===== config.mk =====
export PLATFORM = ihp-sg13g2
export DESIGN_NAME = deck_shuffler
export DESIGN_NICKNAME = d
export VERILOG_FILES = /design/src/rtl/deck_shuffler.sv
export SDC_FILE = /design/constraint.sdc
export NUM_CORES = 1
export LEC_CHECK = 0
export BUFFER_PORTS_ARGS = -buffer_cell sg13g2_buf_1
export CAP_MARGIN = 10
export CORE_MARGIN = 20
export CORE_UTILIZATION = 60
export DETAILED_ROUTE_END_ITERATION = 16
export PLACE_DENSITY_LB_ADDON = 0.12
export SYNTH_ARGS = -nofsm -noshare
export SYNTH_HDL_FRONTEND = slang
export SYNTH_SLANG_ARGS = --single-unit

===== constraint.sdc =====
create_clock -name clk -period 3.3 [get_ports clk]
set_input_delay 0.165 -clock clk [delete_from_list [all_inputs] [get_ports clk]]
set_output_delay 0.165 -clock clk [all_outputs]
set_load 0.02 [all_outputs]

===== src/rtl/deck_shuffler.sv =====
`timescale 1ns/1ps
// Deck shuffler: Fisher-Yates shuffle of eight symbol pairs over 16 slots,
// using a free-running 16-bit Fibonacci LFSR with rejection sampling.
module deck_shuffler #(
  parameter logic [15:0] SEED = 16'hACE1
) (
  input  logic        clk,
  input  logic        rst_n,
  input  logic        start,
  output logic        busy,
  output logic        done,
  output logic        valid,
  output logic [63:0] card_map
);

  // An all-zero seed would lock the LFSR, so it is promoted to 1.
  localparam logic [15:0] SEED_EFF = (SEED == 16'h0000) ? 16'h0001 : SEED;
  localparam logic [63:0] INIT_MAP = 64'h7766554433221100;

  typedef enum logic [2:0] {IDLE, FILL, DRAW, SWAP, DONE} state_t;

  state_t      state;
  state_t      state_nxt;
  logic [15:0] lfsr;
  logic        lfsr_fb;
  logic [3:0]  i;
  logic [3:0]  j;
  logic [3:0]  mask;
  logic [3:0]  r;
  logic        draw_ok;

  assign lfsr_fb = lfsr[15] ^ lfsr[13] ^ lfsr[12] ^ lfsr[10];

  // Smallest all-ones mask covering i keeps the rejection rate below one half.
  always_comb begin
    mask = 4'h1;
    if (i >= 4'd8)      mask = 4'hF;
    else if (i >= 4'd4) mask = 4'h7;
    else if (i >= 4'd2) mask = 4'h3;
    r       = lfsr[3:0] & mask;
    draw_ok = (r <= i);
  end

  always_ff @(posedge clk) begin
    if (!rst_n) state <= IDLE;
    else        state <= state_nxt;
  end

  always_comb begin
    state_nxt = state;
    case (state)
      IDLE:    if (start) state_nxt = FILL;
      FILL:    state_nxt = DRAW;
      DRAW:    if (draw_ok) state_nxt = SWAP;
      SWAP:    state_nxt = (i == 4'd1) ? DONE : DRAW;
      DONE:    state_nxt = IDLE;
      default: state_nxt = IDLE;
    endcase
  end

  assign busy = (state == FILL) || (state == DRAW) || (state == SWAP);
  assign done = (state == DONE);

  // valid rises on entry to DONE so it is already high during the done pulse.
  always_ff @(posedge clk) begin
    if (!rst_n) begin
      lfsr     <= SEED_EFF;
      i        <= 4'd15;
      j        <= 4'd0;
      valid    <= 1'b0;
      card_map <= INIT_MAP;
    end else begin
      lfsr <= {lfsr[14:0], lfsr_fb};
      case (state)
        FILL: begin
          card_map <= INIT_MAP;
          valid    <= 1'b0;
          i        <= 4'd15;
        end
        DRAW: if (draw_ok) j <= r;
        SWAP: begin
          card_map[{i, 2'b00} +: 4] <= card_map[{j, 2'b00} +: 4];
          card_map[{j, 2'b00} +: 4] <= card_map[{i, 2'b00} +: 4];
          if (i == 4'd1) valid <= 1'b1;
          else           i     <= i - 4'd1;
        end
        default: ;
      endcase
    end
  end

endmodule


===== ihp-sg13g2_excerpts/config.mk =====
# Some lines of ihp-sg13g2/config.mk
# A value set with ?= is a default, which the design's own settings replace.
export DONT_USE_CELLS += \
sg13g2_lgcp_1 \
sg13g2_sighold \
sg13g2_slgcp_1 \
sg13g2_dfrbp_2
export IO_PLACER_V ?= Metal2
export IO_PLACER_H ?= Metal3
export MIN_ROUTING_LAYER    ?= Metal2
export MAX_ROUTING_LAYER    ?= Metal5

===== ihp-sg13g2_excerpts/tech.lef =====
# Some lines of ihp-sg13g2/lef/sg13g2_tech.lef
LAYER Metal2
  TYPE ROUTING ;
  DIRECTION VERTICAL ;
  PITCH 0.48 ;
  WIDTH 0.20 ;
END Metal2
LAYER Metal3
  TYPE ROUTING ;
  DIRECTION HORIZONTAL ;
  PITCH 0.42 ;
  WIDTH 0.20 ;
END Metal3
LAYER Metal4
  TYPE ROUTING ;
  DIRECTION VERTICAL ;
  PITCH 0.48 ;
  WIDTH 0.20 ;
END Metal4
LAYER Metal5
  TYPE ROUTING ;
  DIRECTION HORIZONTAL ;
  PITCH 0.42 ;
  WIDTH 0.20 ;
END Metal5
# Some lines of ihp-sg13g2/lef/sg13g2_stdcell.lef
SITE CoreSite
  CLASS CORE ;
  SIZE 0.48 BY 3.78 ;
END CoreSite

===== ihp-sg13g2_excerpts/setRC.tcl =====
# Some lines of ihp-sg13g2/setRC.tcl
# Resistance in kohm and capacitance in pF, per um of wire. Final timing uses extracted values instead.
set_layer_rc -layer Metal2 -resistance 2.53519E-03 -capacitance 1.69121E-04
set_layer_rc -layer Metal3 -resistance 1.54329E-03 -capacitance 1.82832E-04
set_layer_rc -layer Metal4 -resistance 6.31424E-04 -capacitance 1.66454E-04
set_layer_rc -layer Metal5 -resistance 6.84051E-04 -capacitance 8.57431E-05
set_wire_rc -signal -resistance 2.07259E-03 -capacitance 1.73072E-04
set_wire_rc -clock -resistance 2.48603E-03 -capacitance 1.44812E-04

===== ihp-sg13g2_excerpts/cells.lib =====
/* Parts of the Liberty data used for synthesis and timing (excerpt, values as in the source). It
   holds, for a selection of cell families, the type with the most total area after synthesis (run
   1). Some cells of the worst setup path after synthesis (run 1) are included. Delay tables are
   given for some arcs of that path, cut to the rows and columns near its slews and loads. Of an
   arc's conditions, only those that set its delay on the path are kept. The other tables are
   samples, cut to their first index points. Other cells, attributes and tables are omitted. */
/* ihp-sg13g2/lib/sg13g2_stdcell_typ_1p20V_25C.lib */
library (sg13g2_stdcell_typ_1p20V_25C) {
  delay_model : table_lookup;
  capacitive_load_unit (1,pf);
  leakage_power_unit : "1pW";
  time_unit : "1ns";
  voltage_unit : "1V";
  input_threshold_pct_fall : 50;
  input_threshold_pct_rise : 50;
  nom_temperature : 25;
  nom_voltage : 1.2;
  output_threshold_pct_fall : 50;
  output_threshold_pct_rise : 50;
  slew_lower_threshold_pct_fall : 20;
  slew_lower_threshold_pct_rise : 20;
  slew_upper_threshold_pct_fall : 80;
  slew_upper_threshold_pct_rise : 80;
  operating_conditions (sg13g2_stdcell_typ_1p20V_25C) {
    process : 1;
    temperature : 25;
    voltage : 1.2;
  }
  lu_table_template (TIMING_DELAY_7x7ds1) {
    variable_1 : input_net_transition;
    variable_2 : total_output_net_capacitance;
  }
  power_lut_template (passive_POWER_7x1ds1) {
    variable_1 : input_transition_time;
  }
  cell (sg13g2_a21o_1) {
    area : 12.7008;
    pin (X) {
      direction : "output";
      function : "((A1*A2)+B1)";
      timing () {
        related_pin : "A1";
        timing_sense : positive_unate;
        timing_type : combinational;
        when : "!B1";
        cell_rise (TIMING_DELAY_7x7ds1) {
          index_1 ("0.0186, 0.0966");
          index_2 ("0.001, 0.0234, 0.039");
          values ( \
            "0.0807687, 0.15146, 0.195473", \
            "0.116643, 0.187459, 0.231451" \
          );
        }
      }
    }
    pin (A1) {
      direction : "input";
      capacitance : 0.00271758;
    }
    pin (A2) {
      direction : "input";
      capacitance : 0.00280734;
    }
    pin (B1) {
      direction : "input";
      capacitance : 0.00263163;
    }
  }
  cell (sg13g2_a22oi_1) {
    area : 10.8486;
    cell_leakage_power : 138.865;
    pin (Y) {
      direction : "output";
      function : "!((A1*A2)+(B1*B2))";
    }
    pin (A1) {
      direction : "input";
      capacitance : 0.00310361;
    }
    pin (A2) {
      direction : "input";
      capacitance : 0.00309569;
    }
    pin (B1) {
      direction : "input";
      capacitance : 0.00303787;
    }
    pin (B2) {
      direction : "input";
      capacitance : 0.00301539;
    }
  }
  cell (sg13g2_buf_16) {
    area : 45.36;
    cell_leakage_power : 1385.39;
    pin (X) {
      direction : "output";
      function : "A";
    }
    pin (A) {
      direction : "input";
      capacitance : 0.0170499;
    }
  }
  cell (sg13g2_buf_4) {
    area : 14.5152;
    pin (X) {
      direction : "output";
      function : "A";
      timing () {
        related_pin : "A";
        timing_sense : positive_unate;
        timing_type : combinational;
        cell_fall (TIMING_DELAY_7x7ds1) {
          index_1 ("0.0186, 0.0966");
          index_2 ("0.001, 0.0936");
          values ( \
            "0.0624446, 0.126646", \
            "0.0998451, 0.165055" \
          );
        }
      }
    }
    pin (A) {
      direction : "input";
      capacitance : 0.00370215;
    }
  }
  cell (sg13g2_dfrbpq_1) {
    area : 48.9888;
    cell_leakage_power : 510.516;
    pin (Q) {
      direction : "output";
      function : "IQ";
    }
    pin (CLK) {
      direction : "input";
      capacitance : 0.00276968;
      internal_power () {
        rise_power (passive_POWER_7x1ds1) {
          index_1 ("0.0186, 0.0966");
          values ( \
            "0.0110468, 0.0106605" \
          );
        }
      }
    }
    pin (D) {
      direction : "input";
      capacitance : 0.00141962;
    }
    pin (RESET_B) {
      direction : "input";
      capacitance : 0.00508666;
    }
    ff (IQ,IQN) {
      clear : "RESET_B'";
      clocked_on : "CLK";
      next_state : "D";
    }
  }
  cell (sg13g2_inv_2) {
    area : 7.2576;
    pin (Y) {
      direction : "output";
      function : "!(A)";
      timing () {
        related_pin : "A";
        timing_sense : negative_unate;
        timing_type : combinational;
        cell_rise (TIMING_DELAY_7x7ds1) {
          index_1 ("0.0186, 0.0966");
          index_2 ("0.001, 0.0468, 0.078");
          values ( \
            "0.0178818, 0.0843021, 0.127549", \
            "0.0336635, 0.126716, 0.171697" \
          );
        }
      }
    }
    pin (A) {
      direction : "input";
      capacitance : 0.00567488;
    }
  }
  cell (sg13g2_mux4_1) {
    area : 38.1024;
    cell_leakage_power : 464.975;
    pin (X) {
      direction : "output";
      function : "(A0*(!S0*!S1))+(A1*(S0*!S1))+(A2*(!S0*S1))+(A3*(S0*S1))";
      timing () {
        related_pin : "A3";
        timing_sense : positive_unate;
        timing_type : combinational;
        cell_fall (TIMING_DELAY_7x7ds1) {
          index_1 ("0.0186, 0.0966, 0.174");
          index_2 ("0.001, 0.0234");
          values ( \
            "0.171646, 0.252591", \
            "0.202228, 0.283032", \
            "0.227146, 0.308496" \
          );
        }
      }
    }
    pin (A0) {
      direction : "input";
      capacitance : 0.0027824;
    }
    pin (A1) {
      direction : "input";
      capacitance : 0.00275974;
    }
    pin (A2) {
      direction : "input";
      capacitance : 0.00278105;
    }
    pin (A3) {
      direction : "input";
      capacitance : 0.00284281;
    }
    pin (S0) {
      direction : "input";
      capacitance : 0.00824878;
    }
    pin (S1) {
      direction : "input";
      capacitance : 0.00501805;
    }
  }
  cell (sg13g2_nand2_1) {
    area : 7.2576;
    cell_leakage_power : 81.2456;
    pin (Y) {
      direction : "output";
      function : "!(A*B)";
    }
    pin (A) {
      direction : "input";
      capacitance : 0.00288593;
    }
    pin (B) {
      direction : "input";
      capacitance : 0.00297812;
    }
  }
}

After elaboration in Yosys (flattened, before gate mapping)
Cells that the tools add are included.
- flip-flop bits (word level): 92
- memories kept: 0
- memory bits (read-only): 0
- input bits: 3
- word-level logic and storage cells: 54
- output and inout bits: 67
- latch bits: 0
- bits in writable memories: 0
- equality and inequality tests: 9
- div/mod/pow operators: 0
- add/subtract/negate cells: 3
- shift-type cells: 6
- $lt $le $gt $ge: 4
- reduce and logical (&&, ||, !) cells: 8
- mux-type cells: 14
- multipliers: 0
- bitwise operators: 4
- operator list (operator ; count):
    64-bit bitwise mux ; 2
    64-bit case mux with 2 select lines ; 1
    4-bit by 8-bit variable shift with 64-bit output, first input constant ; 2
    4-bit by 8-bit indexed part select with 64-bit output ; 2
    64-bit by 7-bit indexed part select with 4-bit output ; 2
    6-bit negation with 8-bit output ; 2
    3-bit 2-to-1 mux ; 4
    3-bit case mux with 4 select lines ; 1
    4-bit 2-to-1 mux ; 2
    2-bit inequality test, second input constant ; 4
    4-bit case mux with 2 select lines ; 1
    2-bit AND reduction ; 4
    3-bit by 2-bit equality test with 1-bit output, second input constant ; 2
    4-bit AND ; 1
    4-bit by 1-bit equality test with 1-bit output, second input constant ; 1
    4-bit by 2-bit greater-or-equal comparator with 1-bit output, second input constant ; 1
    4-bit by 3-bit greater-or-equal comparator with 1-bit output, second input constant ; 1
    4-bit greater-or-equal comparator, second input constant ; 1
    4-bit <= comparator ; 1
    4-bit by 1-bit subtractor with 4-bit output, second input constant ; 1
    3-bit by 1-bit equality test with 1-bit output, second input constant ; 1
    3-bit equality test, second input constant ; 1
    3-bit logical NOT ; 1
    1-bit bitwise XOR ; 3
    other kinds (5) ; 6

Logic depth before layout (Yosys ltp)
Gate-level depths: netlist (run 1).
- depth after elaboration: 8
- depth in mapped cells: 9
- depth with buffers taken out: 6

Worst setup path before layout (run 1)
No wires, ideal clock.
- kind: register to register
- from: reg i[1]
- to: reg card_map[50]
- data arrival time: 1.068 ns
- period minus slack after synthesis: 1.195 ns
- path buffers: 3
- stages on the path, launching flop included: 9
- setup slack: 2.105 ns
- setup time: 0.127 ns
- required time: 3.173 ns
- cell sequence: dfrbpq_1 > buf_16 > buf_16 > mux4_1 > mux4_1 > buf_4 > inv_2 > a21o_1 > a22oi_1
- word-level cells in the longest chain between the ends: 5
- elaborated cells between the ends (all ways): 8
- those cells by class: add/sub (1); shift (4); mux (3)
- RTL lines (item ; line ; text):
    start, declared ; 26 ; logic [3:0] i;
    start signal, assigned ; 85 ; else i <= i - 4'd1;
    parallel branches: the longest is 3 deep, another holds 64-bit by 7-bit indexed part select with 4-bit output ; n/a ;
    64-bit bitwise mux * ; 83 ; card_map[{j, 2'b00} +: 4] <= card_map[{i, 2'b00} +: 4];
    64-bit case mux with 2 select lines * ; 74 ; case (state)
    end signal, assigned by index ; 82 ; card_map[{i, 2'b00} +: 4] <= card_map[{j, 2'b00} +: 4];
    end signal, assigned by index ; 83 ;
    end, declared ; 13 ; output logic [63:0] card_map
Every way passes the cells marked *.
A chain may end at the register's enable or synchronous reset.

Worst setup path in the final report (run 1)
- from: reg j[0]
- to: reg card_map[44]
- word-level cells in the longest chain between the ends: 5
- elaborated cells between the ends (all ways): 8
- those cells by class: add/sub (1); shift (4); mux (3)
- RTL lines (item ; line ; text):
    start, declared ; 27 ; logic [3:0] j;
    start signal, assigned ; 80 ; DRAW: if (draw_ok) j <= r;
    64-bit by 7-bit indexed part select with 4-bit output ; 82 ;
    4-bit by 8-bit indexed part select with 64-bit output ; 82 ;
    64-bit bitwise mux ; 82 ;
    64-bit bitwise mux * ; 83 ;
    64-bit case mux with 2 select lines * ; 74 ;
Every way passes the cells marked *; elsewhere a longest branch is shown, timed or not.

Use of the excerpt's cells after synthesis (run 1)
- instances and area (cell type ; count ; area of all instances (sq um)):
    dfrbpq_1 ; 92 ; 4507.0
    mux4_1 ; 36 ; 1371.7
    nand2_1 ; 89 ; 645.9
    a22oi_1 ; 43 ; 466.5
    buf_16 ; 7 ; 317.5
    buf_4 ; 13 ; 188.7
    a21o_1 ; 3 ; 38.1
    inv_2 ; 2 ; 14.5
    other types (30) ; 322 ; 3068.2
    total ; 607 ; 10618.1

Worst setup path after synthesis (run 1), arc by arc
No wires, ideal clock.
- kind: register to register
- launch clock arrival: 0.0000 ns
- arc by arc (cell type ; timing arc ; edges ; input slew (ns) ; fanout ; load capacitance (pF) ; cell delay (ns)):
    dfrbpq_1 ; CLK to Q ; rise to rise ; 0.0000 ; 1 ; 0.0173 ; 0.1948
    buf_16 ; A to X ; rise to rise ; 0.0798 ; 8 ; 0.0862 ; 0.1026
    buf_16 ; A to X ; rise to rise ; 0.0376 ; 10 ; 0.0815 ; 0.0812
    mux4_1 ; S0 to X ; rise to fall ; 0.0348 ; 1 ; 0.0028 ; 0.2096
    mux4_1 ; A3 to X ; fall to fall ; 0.0379 ; 1 ; 0.0036 ; 0.1884
    buf_4 ; A to X ; fall to fall ; 0.0402 ; 10 ; 0.0315 ; 0.0941
    inv_2 ; A to Y ; fall to rise ; 0.0392 ; 7 ; 0.0211 ; 0.0542
    a21o_1 ; A1 to X ; rise to rise ; 0.0528 ; 1 ; 0.0031 ; 0.1030
    a22oi_1 ; B2 to Y ; rise to fall ; 0.0299 ; 1 ; 0.0014 ; 0.0401
- data arrival time: 1.0680 ns
- required time: 3.1729 ns
- setup slack: 2.1048 ns

==> results.ini, run 1 <==
[routing]
drt_pre_antenna_iters=4
wl_um=24900
metal4WireLength_um=1670
avgRoutedWirePerCell_um=31.5
wl_metal3_um=11500
via_count=5308
ant_nets=0
detail_route.wirelength.metal2_um=11600
via_per_inst=6.73
initial_drc_count=389
total_drc_errors_in_the_routed_layout=0

[sta]
holdWs_ns=0.0208
finalSetupTns_ns=0
worst_slew_pin_slew_ns=0.378
finalCritPeriodShare=0.638
rsz_0062_raised_after_global_routing=false
slew_viol_final=0
clock.fmax_mhz=475
number_of_max_fanout_violations_in_the_final_report=1
final_hold_viol_count=0
setup_violations=0
final.setup_skew_ns=0.00631
timing.final.crit_period_ns=2.11
maxSlewHeadroom=0.849

[synth]
yosys.area.top_type=sg13g2_dfrbpq_1
ys_dominant_reg_cell=sg13g2_dfrbpq_1
synth_commonest_cells=sg13g2_dfrbpq_1, sg13g2_nand2_1, sg13g2_a21oi_1
mappedNetlistArea_um2=10600
ys_types=38
yosys.cell_count.top_type=sg13g2_dfrbpq_1
yosys_register_bits=92
avgSynthCellArea_um2=17.5
yosysSeqAreaShare=0.424
synth_area_leaders=sg13g2_dfrbpq_1, sg13g2_mux4_1, sg13g2_nand2_1
synthDominantCellAreaShare=0.424
synthCells=607
synth.yosys.warnings=1

[clocking]
cts_buffers=17
worst_skew_pair.late_latency_ns=0.34
cts_buffer_depth=2
htree_levels=4
cts_root_buffer=sg13g2_buf_4
clkSlewWorstSetupHoldPaths_ns=0.04
cts_stage_hold_buffer_count=0
ctsResizeCount=0
cts_post_setup_buffers_inserted=0
tritoncts=built
clkSinkCount=92

[outcome]
violated_checks=max-fanout violations
outcome=finished, violations left

[setup_path]
worstReg2RegStart=j[0]
cells_traversed_along_the_worst_timing_path=buf_1, buf_1, mux4_1, mux4_1, buf_1, inv_1, a221oi_1
critPathTopFamily=buffers and inverters
timing.critical_path.slowest_cell_delay_ns=0.33
end_kind=flop
maximum_fanout_count_along_the_critical_path=7
crit_path_start=j[0]
cp_num_buf_inv=4
setup.worst_path.start_class=flop
required_ns=3.50
critPathSlowestCell=sg13g2_buf_1
worst_setup_path_class=reg2reg
critical_path_arrival_ns=2.30
path_common_cell=sg13g2_buf_1

[global_routing]
grt_pass1_vias=5173
antenna_found_initial=0
global_route_usage_over_all_layers=0.112
globalRouteOverflowTotal=0
grt_first_pass_wirelength_um=37700
grt_start_max_net_pins=17

[final_layout]
n_fill_cell=837
area_of_combinational_cells_with_multiple_inputs_um2=5090
layout.area.seq_um2=4510
utilization=0.689
final_net_count=790
area_growth_syn_to_layout_pct=10.5
final_layout_size_suffix_gt1_frac=0.0444
n_antenna_cell=0

[worst_hold_path]
hold_path_class=in2reg
hold_path.startpoint=start

[die]
initial_cell_density_of_the_core=0.624
placementRows=34
coreArea_um2=17000
tapcell_cnt=0
die_width_um=173
die_y_um=173
num_io_pins=70
floorplan.die_area_um2=29900

[placed_design]
place.detailed.hpwl_um=19900
place.gp.congestion=0.565
io_buffer_count=69

[power]
total_leakage_power_nw=386
total_power_mw=2.34
power_per_cell_area_nw_per_um2=199
worst_vdd_rail_ir_drop_mv=2.98

[flow_run]
drv.max_cap_violation_count=0

power breakdown:
group | internal, mW | switching (mW)
Combinational | 0.0780 | 0.110
Sequential | 1.48 | 0.0135
Clock | 0.370 | 0.288
Total | 1.92 | 0.412
stage by stage:
stage	instances	area [µm²]	worst slack (ns)
global placement	768	11300	1.30
CTS	789	11700	1.24
detailed placement	768	11300	1.24
global route	789	11700	1.14
finish	789	11700	1.19
floorplan	698	11300	2.10
cell usage in the layout (no fill, tap or decap), types with 17 or more instances in the layout:
cell type / count
sg13g2_a21oi_1: 44
sg13g2_nand2b_1: 26
sg13g2_inv_1: 36
sg13g2_nand3_1: 18
sg13g2_tiehi: 92
sg13g2_nor2_1: 41
sg13g2_nor2b_1: 21
sg13g2_dfrbpq_1: 92
sg13g2_nand2_1: 89
sg13g2_a22oi_1: 43
sg13g2_o21ai_1: 28
sg13g2_mux4_1: 36
sg13g2_buf_1: 119
sg13g2_and2_1: 17
sequential cells by signal (all words and copies together) (netlist names):
| signal | flops |
|---|---|
| valid | 1 |
| i | 4 |
| state | 3 |
| lfsr | 16 |
| j | 4 |
| card_map | 64 |
worst paths after layout:
kind / to / slack [ns] / cells past startpoint
max: card_map[44] / 1.19 / 7
min: state[0] / 0.02 / 3
max reg2reg: card_map[44] / 1.19 / 7
min reg2reg: lfsr[9] / 0.26 / 1
metal layers:
metal,track usage,part of all wire
Metal2,0.268,0.47
Metal3,0.183,0.46
Metal4,0.00629,0.067
Metal5,0.000232,0.0030
worst register-to-register path, stage delays in order (launching register included):
cell and delay, ns:
sg13g2_dfrbpq_1 0.27, sg13g2_buf_1 0.21, sg13g2_buf_1 0.33, sg13g2_mux4_1 0.26, sg13g2_mux4_1 0.25, sg13g2_buf_1 0.23, sg13g2_inv_1 0.22, sg13g2_a221oi_1 0.18
cell families after synthesis:
group,count (synthesis),synth area share
flip-flops,92,0.424
AND/OR/NAND/NOR,252,0.206
AO/OA/AOI/OAI,137,0.135
other,1,0.000684
buffers and inverters,83,0.0952
XOR/XNOR,3,0.00410
multiplexers,39,0.134
final cells by class:
class | instances | share of cell area
multi-input combinational | 431 | 0.434
tie | 92 | 0.0569
inverter | 34 | 0.0161
clock inverter | 4 | 0.00186
sequential | 92 | 0.384
clock buffer | 17 | 0.0334
timing repair buffer | 119 | 0.0736
Note: power is estimated with default switching activity, not from simulation.
==> run 2: changes to the inputs <==
==> constraint.sdc (replaced) <==
create_clock -name clk -period 2 [get_ports clk]
set_input_delay 0.1 -clock clk [delete_from_list [all_inputs] [get_ports clk]]
set_output_delay 0.1 -clock clk [all_outputs]
set_load 0.02 [all_outputs]
==> results.ini, run 2 (same netlist as run 1, synthesis figures left out) <==
[clocking]
cts_stage_hold_buffer_count=1  ; +1
cts_buffer_depth=2  ; unchanged
clkSinkCount=92  ; unchanged
worst_skew_pair.late_latency_ns=0.34  ; about the same
tritoncts=built
htree_levels=4  ; unchanged
clkSlewWorstSetupHoldPaths_ns=0.04  ; about the same
cts_buffers=17  ; unchanged
cts_root_buffer=sg13g2_buf_4
ctsResizeCount=0  ; unchanged
cts_post_setup_buffers_inserted=0  ; unchanged

[sta]
slew_viol_final=0  ; unchanged
finalSetupTns_ns=0  ; unchanged
rsz_0062_raised_after_global_routing=false
final_hold_viol_count=0  ; unchanged
final.setup_skew_ns=0.00949  ; +0.00318 ns
clock.fmax_mhz=571  ; +20%
setup_violations=0  ; unchanged
timing.final.crit_period_ns=1.75  ; -0.354 ns
finalCritPeriodShare=0.876  ; +0.238
number_of_max_fanout_violations_in_the_final_report=1  ; unchanged
worst_slew_pin_slew_ns=0.405  ; +0.0263 ns
maxSlewHeadroom=0.839  ; -0.0105

[setup_path]
worst_setup_path_class=reg2reg
worst_r2r_endpoint=card_map[28]
required_ns=2.21  ; -1.29 ns
critical_path_sink=card_map[28]
setup.worst_path.start_class=flop
regToRegSetupSlack_ns=0.25  ; -0.95 ns
worstReg2RegStart=state[0]
critical_path_arrival_ns=1.96  ; -0.34 ns
reg2regPathDepth=6  ; -1
maximum_fanout_count_along_the_critical_path=8  ; +1
crit_path_start=state[0]
end_kind=flop

[global_routing]
grt_start_max_net_pins=17  ; unchanged
antenna_found_initial=0  ; unchanged
grt_pass1_vias=5188  ; +0.29%
grt.busiest_layer=Metal2
global_route_usage_over_all_layers=0.113  ; +0.000586
groute.layer.metal3.usage=0.185  ; +0.00137
global_route.usage.metal4=0.00240  ; -0.00389
groute.layer.metal2.usage=0.273  ; +0.00509
grt_first_pass_wirelength_um=38200  ; +1.2%
globalRouteOverflowTotal=0  ; unchanged

[routing]
via_count=5362  ; +1.0%
drt_pre_antenna_iters=5  ; +1
via_per_inst=6.75  ; +0.38%
initial_drc_count=352  ; -9.5%
wl_um=24800  ; -0.41%
avgRoutedWirePerCell_um=31.2  ; -1.0%
ant_nets=0  ; unchanged
total_drc_errors_in_the_routed_layout=0  ; unchanged

[die]
num_io_pins=70  ; unchanged
die_y_um=173  ; unchanged
die_width_um=173  ; unchanged
tapcell_cnt=0  ; unchanged
coreArea_um2=17000  ; unchanged
initial_cell_density_of_the_core=0.624  ; unchanged
floorplan.die_area_um2=29900  ; unchanged
placementRows=34  ; unchanged

[final_layout]
final_layout_size_suffix_gt1_frac=0.0579  ; +0.0136
area_growth_syn_to_layout_pct=11.5
largestRegisters=card_map x64, lfsr x16
most_common_library_cell_in_the_layout_ignoring_fill_and_taps=sg13g2_buf_1
finalInstanceArea_um2=11800  ; +0.90%
largest-register=card_map
post_layout_nonfiller_instances=794  ; +0.63%
mostFrequentLayoutCells=sg13g2_buf_1, sg13g2_dfrbpq_1, sg13g2_tiehi
n_antenna_cell=0  ; unchanged
number_of_flip_flops_under_the_largest_register_name=64  ; unchanged
final_net_count=795  ; +0.63%
utilization=0.695  ; +0.00618

[placed_design]
place.gp.congestion=0.556  ; -1.5%
inst_count_dp=772  ; +0.52%
post_dp_cell_area_um2=11400  ; +0.79%
place.detailed.hpwl_um=19900  ; about the same
io_buffer_count=69  ; unchanged

[outcome]
violated_checks=max-fanout violations
outcome=finished, violations left

[power]
total_leakage_power_nw=387  ; about the same
worst_vdd_rail_ir_drop_mv=3.67  ; +23%
total_power_mw=3.85  ; +65%
power_per_cell_area_nw_per_um2=325  ; +63%

[worst_hold_path]
hold_path_class=in2reg
hold_path.startpoint=rst_n

[flow_run]
drv.max_cap_violation_count=0  ; unchanged

run 2: changes by cell type in the layout (fill, tap and decap cells not counted), sizes merged:
cell / change
buf: +4
dlygate4sd3: +1
run 2: layer usage:
metal	vias up	routed length, µm
Metal5	-	36
Metal4	8	1970
Metal3	339	11600
Metal2	2462	11200
Metal1	2553	-
run 2: worst max-delay path, cell delays in order, from the launching register on:
cell and delay [ns]:
sg13g2_dfrbpq_1 0.23, sg13g2_nor2b_1 0.27, sg13g2_nand3_1 0.42, sg13g2_buf_1 0.24
sg13g2_nor2_1 0.23, sg13g2_nor2b_1 0.17, sg13g2_a221oi_1 0.05
run 2: layout make-up:
cell class	count	area (µm²)
clock inverter	4	21.8
sequential	92	4510
clock buffer	17	392
multi-input combinational	431	5090
tie	92	668
timing repair buffer	124	969
inverter	34	189
fill	802	5190
run 2: worst min-delay path by stage:
stage / slack, ns / cells past startpoint / endpoint
after floorplan: 0.23 / 2 / state[0]
after global placement: 0.25 / 1 / lfsr[8]
after detailed placement: 0.26 / 1 / lfsr[8]
after CTS: 0.08 / 3 / i[0]
after global routing: 0.07 / 3 / i[0]
final: 0.08 / 3 / i[0]
run 2: through the flow:
step / setup WS, ns / hold slack [ns]
after global routing: 0.0981 / 0.0710
after detailed placement: 0.331 / 0.255
final: 0.248 / 0.0825
after CTS: 0.297 / 0.0759
after global placement: 0.318 / 0.251
after floorplan: 0.805 / 0.228
run 2: power by group:
part / switching, mW / internal (mW) / total [mW]
combinational: 0.176 / 0.135 / 0.311
clock: 0.468 / 0.610 / 1.08
sequential: 0.0260 / 2.44 / 2.46
total: 0.670 / 3.18 / 3.85
==> run 3: changes to the inputs <==
--- a/config.mk
+++ b/config.mk
@@ -8,8 +8,9 @@
 export BUFFER_PORTS_ARGS = -buffer_cell sg13g2_buf_1
 export CAP_MARGIN = 10
 export CORE_MARGIN = 20
-export CORE_UTILIZATION = 60
+export CORE_UTILIZATION = 50
 export DETAILED_ROUTE_END_ITERATION = 16
+export GPL_ROUTABILITY_DRIVEN = 0
 export PLACE_DENSITY_LB_ADDON = 0.12
 export SYNTH_ARGS = -nofsm -noshare
 export SYNTH_HDL_FRONTEND = slang
==> results.ini, run 3 (same netlist as run 1, synthesis figures left out) <==
[clocking]
cts_stage_hold_buffer_count=1  ; unchanged
cts_buffers=17  ; unchanged
clkSinkCount=92  ; unchanged
tritoncts=built
ctsResizeCount=0  ; unchanged
worst_skew_pair.late_latency_ns=0.31  ; -0.03 ns
clkSlewWorstSetupHoldPaths_ns=0.03  ; about the same
cts_root_buffer=sg13g2_buf_8
htree_levels=4  ; unchanged
cts_post_setup_buffers_inserted=0  ; unchanged
cts_buffer_depth=2  ; unchanged

[final_layout]
number_of_flip_flops_under_the_largest_register_name=64  ; unchanged
final_layout_size_suffix_gt1_frac=0.0542  ; -0.00378
largestRegisters=card_map x64, lfsr x16
mostFrequentLayoutCells=sg13g2_buf_1, sg13g2_dfrbpq_1, sg13g2_tiehi
most_common_library_cell_in_the_layout_ignoring_fill_and_taps=sg13g2_buf_1
post_layout_nonfiller_instances=794  ; unchanged
n_antenna_cell=0  ; unchanged
largest-register=card_map
n_fill_cell=1081  ; +35%
area_growth_syn_to_layout_pct=14.4
final_net_count=795  ; unchanged

[sta]
setup_violations=0  ; unchanged
worst_slew_pin_slew_ns=0.311  ; -0.0936 ns
clock.fmax_mhz=544  ; -4.7%
number_of_max_fanout_violations_in_the_final_report=1  ; unchanged
final.setup_skew_ns=0.0200  ; +0.0105 ns
slew_viol_final=0  ; unchanged
final_hold_viol_count=0  ; unchanged
rsz_0062_raised_after_global_routing=false
finalSetupTns_ns=0  ; unchanged
holdWs_ns=0.145  ; +0.0629 ns
timing.final.crit_period_ns=1.84  ; +0.0861 ns
finalCritPeriodShare=0.919  ; +0.0431
maxSlewHeadroom=0.876  ; +0.0373

[power]
power_per_cell_area_nw_per_um2=375  ; +15%
total_power_mw=4.55  ; +18%
worst_vdd_rail_ir_drop_mv=5.87  ; +60%
total_leakage_power_nw=572  ; +48%

[setup_path]
cells_traversed_along_the_worst_timing_path=buf_2, mux4_1, nor2_1, o21ai_1, and2_1, buf_1, a22oi_1, o21ai_1
setup.worst_path.start_class=flop
critical_path_arrival_ns=2.01  ; +0.05 ns
end_kind=flop
cp_num_buf_inv=2  ; +1
critPathTopFamily=buffers and inverters
critPathSlowestCell=sg13g2_dfrbpq_1
required_ns=2.17  ; -0.04 ns
timing.critical_path.slowest_cell_delay_ns=0.35  ; -0.07 ns
path_common_cell=sg13g2_o21ai_1
worst_setup_path_class=reg2reg
maximum_fanout_count_along_the_critical_path=8  ; unchanged

[routing]
via_count=5244  ; -2.2%
total_drc_errors_in_the_routed_layout=0  ; unchanged
ant_nets=0  ; unchanged
avgRoutedWirePerCell_um=32.8  ; +5.0%
wl_um=26000  ; +5.0%
via_per_inst=6.60  ; -2.2%
drt_pre_antenna_iters=5  ; unchanged
initial_drc_count=277  ; -21%

[die]
num_io_pins=70  ; unchanged
tapcell_cnt=0  ; unchanged
initial_cell_density_of_the_core=0.522  ; -0.102
die_width_um=186  ; +7.3%
coreArea_um2=20300  ; +19%
die_y_um=186  ; +7.3%
placementRows=37  ; +8.8%
floorplan.die_area_um2=34500  ; +15%

[placed_design]
place.detailed.hpwl_um=20800  ; +4.7%
inst_count_dp=772  ; unchanged
io_buffer_count=69  ; unchanged

[global_routing]
grt_pass1_vias=5285  ; +1.9%
antenna_found_initial=0  ; unchanged
grt_start_max_net_pins=17  ; unchanged
global_route_usage_over_all_layers=0.103  ; -0.00942
globalRouteOverflowTotal=0  ; unchanged
grt_first_pass_wirelength_um=39200  ; +2.6%

[flow_run]
drv.max_cap_violation_count=0  ; unchanged

[outcome]
violated_checks=max-fanout violations
outcome=finished, violations left

[worst_hold_path]
hold_path_class=in2reg

==> run 3: changes by cell type in the layout (fill, tap and decap cells not counted) <==
cell           previous run  this run
sg13g2_buf_8             18         1
sg13g2_buf_4              3         0
sg13g2_buf_1            112       115
sg13g2_buf_2              7         8
sg13g2_buf_16             0        16
==> run 3: final cells by class <==
class	instances	area (µm²)	share of cell area
clock inverter	4	21.8	0.00179
timing repair buffer	124	924	0.0760
tie	92	668	0.0549
clock buffer	17	749	0.0617
sequential	92	4510	0.371
multi-input combinational	431	5090	0.419
inverter	34	189	0.0155
==> run 3: final timing paths <==
| check | from | endpoint | slack [ns] | depth (start not counted) |
|---|---|---|---|---|
| setup reg to reg | j[0] | card_map[30] | 0.16 | 8 |
| setup / recovery | j[0] | card_map[30] | 0.16 | 8 |
| hold reg to reg | lfsr[7] | lfsr[8] | 0.26 | 1 |
| hold / removal | rst_n | lfsr[6] | 0.15 | 3 |
==> run 3: worst reg2reg max path: stages (launching register included) <==
cell and delay [ns]:
sg13g2_dfrbpq_1 0.35, sg13g2_buf_2 0.28, sg13g2_mux4_1 0.22, sg13g2_nor2_1 0.04
sg13g2_o21ai_1 0.17, sg13g2_and2_1 0.23, sg13g2_buf_1 0.24, sg13g2_a22oi_1 0.12
sg13g2_o21ai_1 0.06
==> run 3: per-layer routing <==
metal / share of wire / wire length (µm) / GRT usage / vias up
Metal2: 0.46 / 12000 / 0.239 / 2471
Metal3: 0.49 / 12600 / 0.178 / 213
Metal1: - / - / - / 2549
Metal5: 0.0028 / 74 / 0 / -
Metal4: 0.050 / 1310 / 0.00236 / 11
==> run 3: power by group <==
part	switching [mW]	internal [mW]	total [mW]
Sequential	0.0251	2.44	2.47
Combinational	0.180	0.131	0.311
Clock	0.572	1.20	1.78
Total	0.777	3.77	4.55
==> run 3: through the flow <==
step,area [µm²],utilization,worst slack (ns)
2_1_floorplan,11300,-,0.805
3_3_place_gp,11400,0.559,0.217
3_5_place_dp,11400,0.559,0.207
4_1_cts,12200,0.597,0.194
5_1_grt,12200,0.597,0.00975
6_report,12200,0.597,0.162
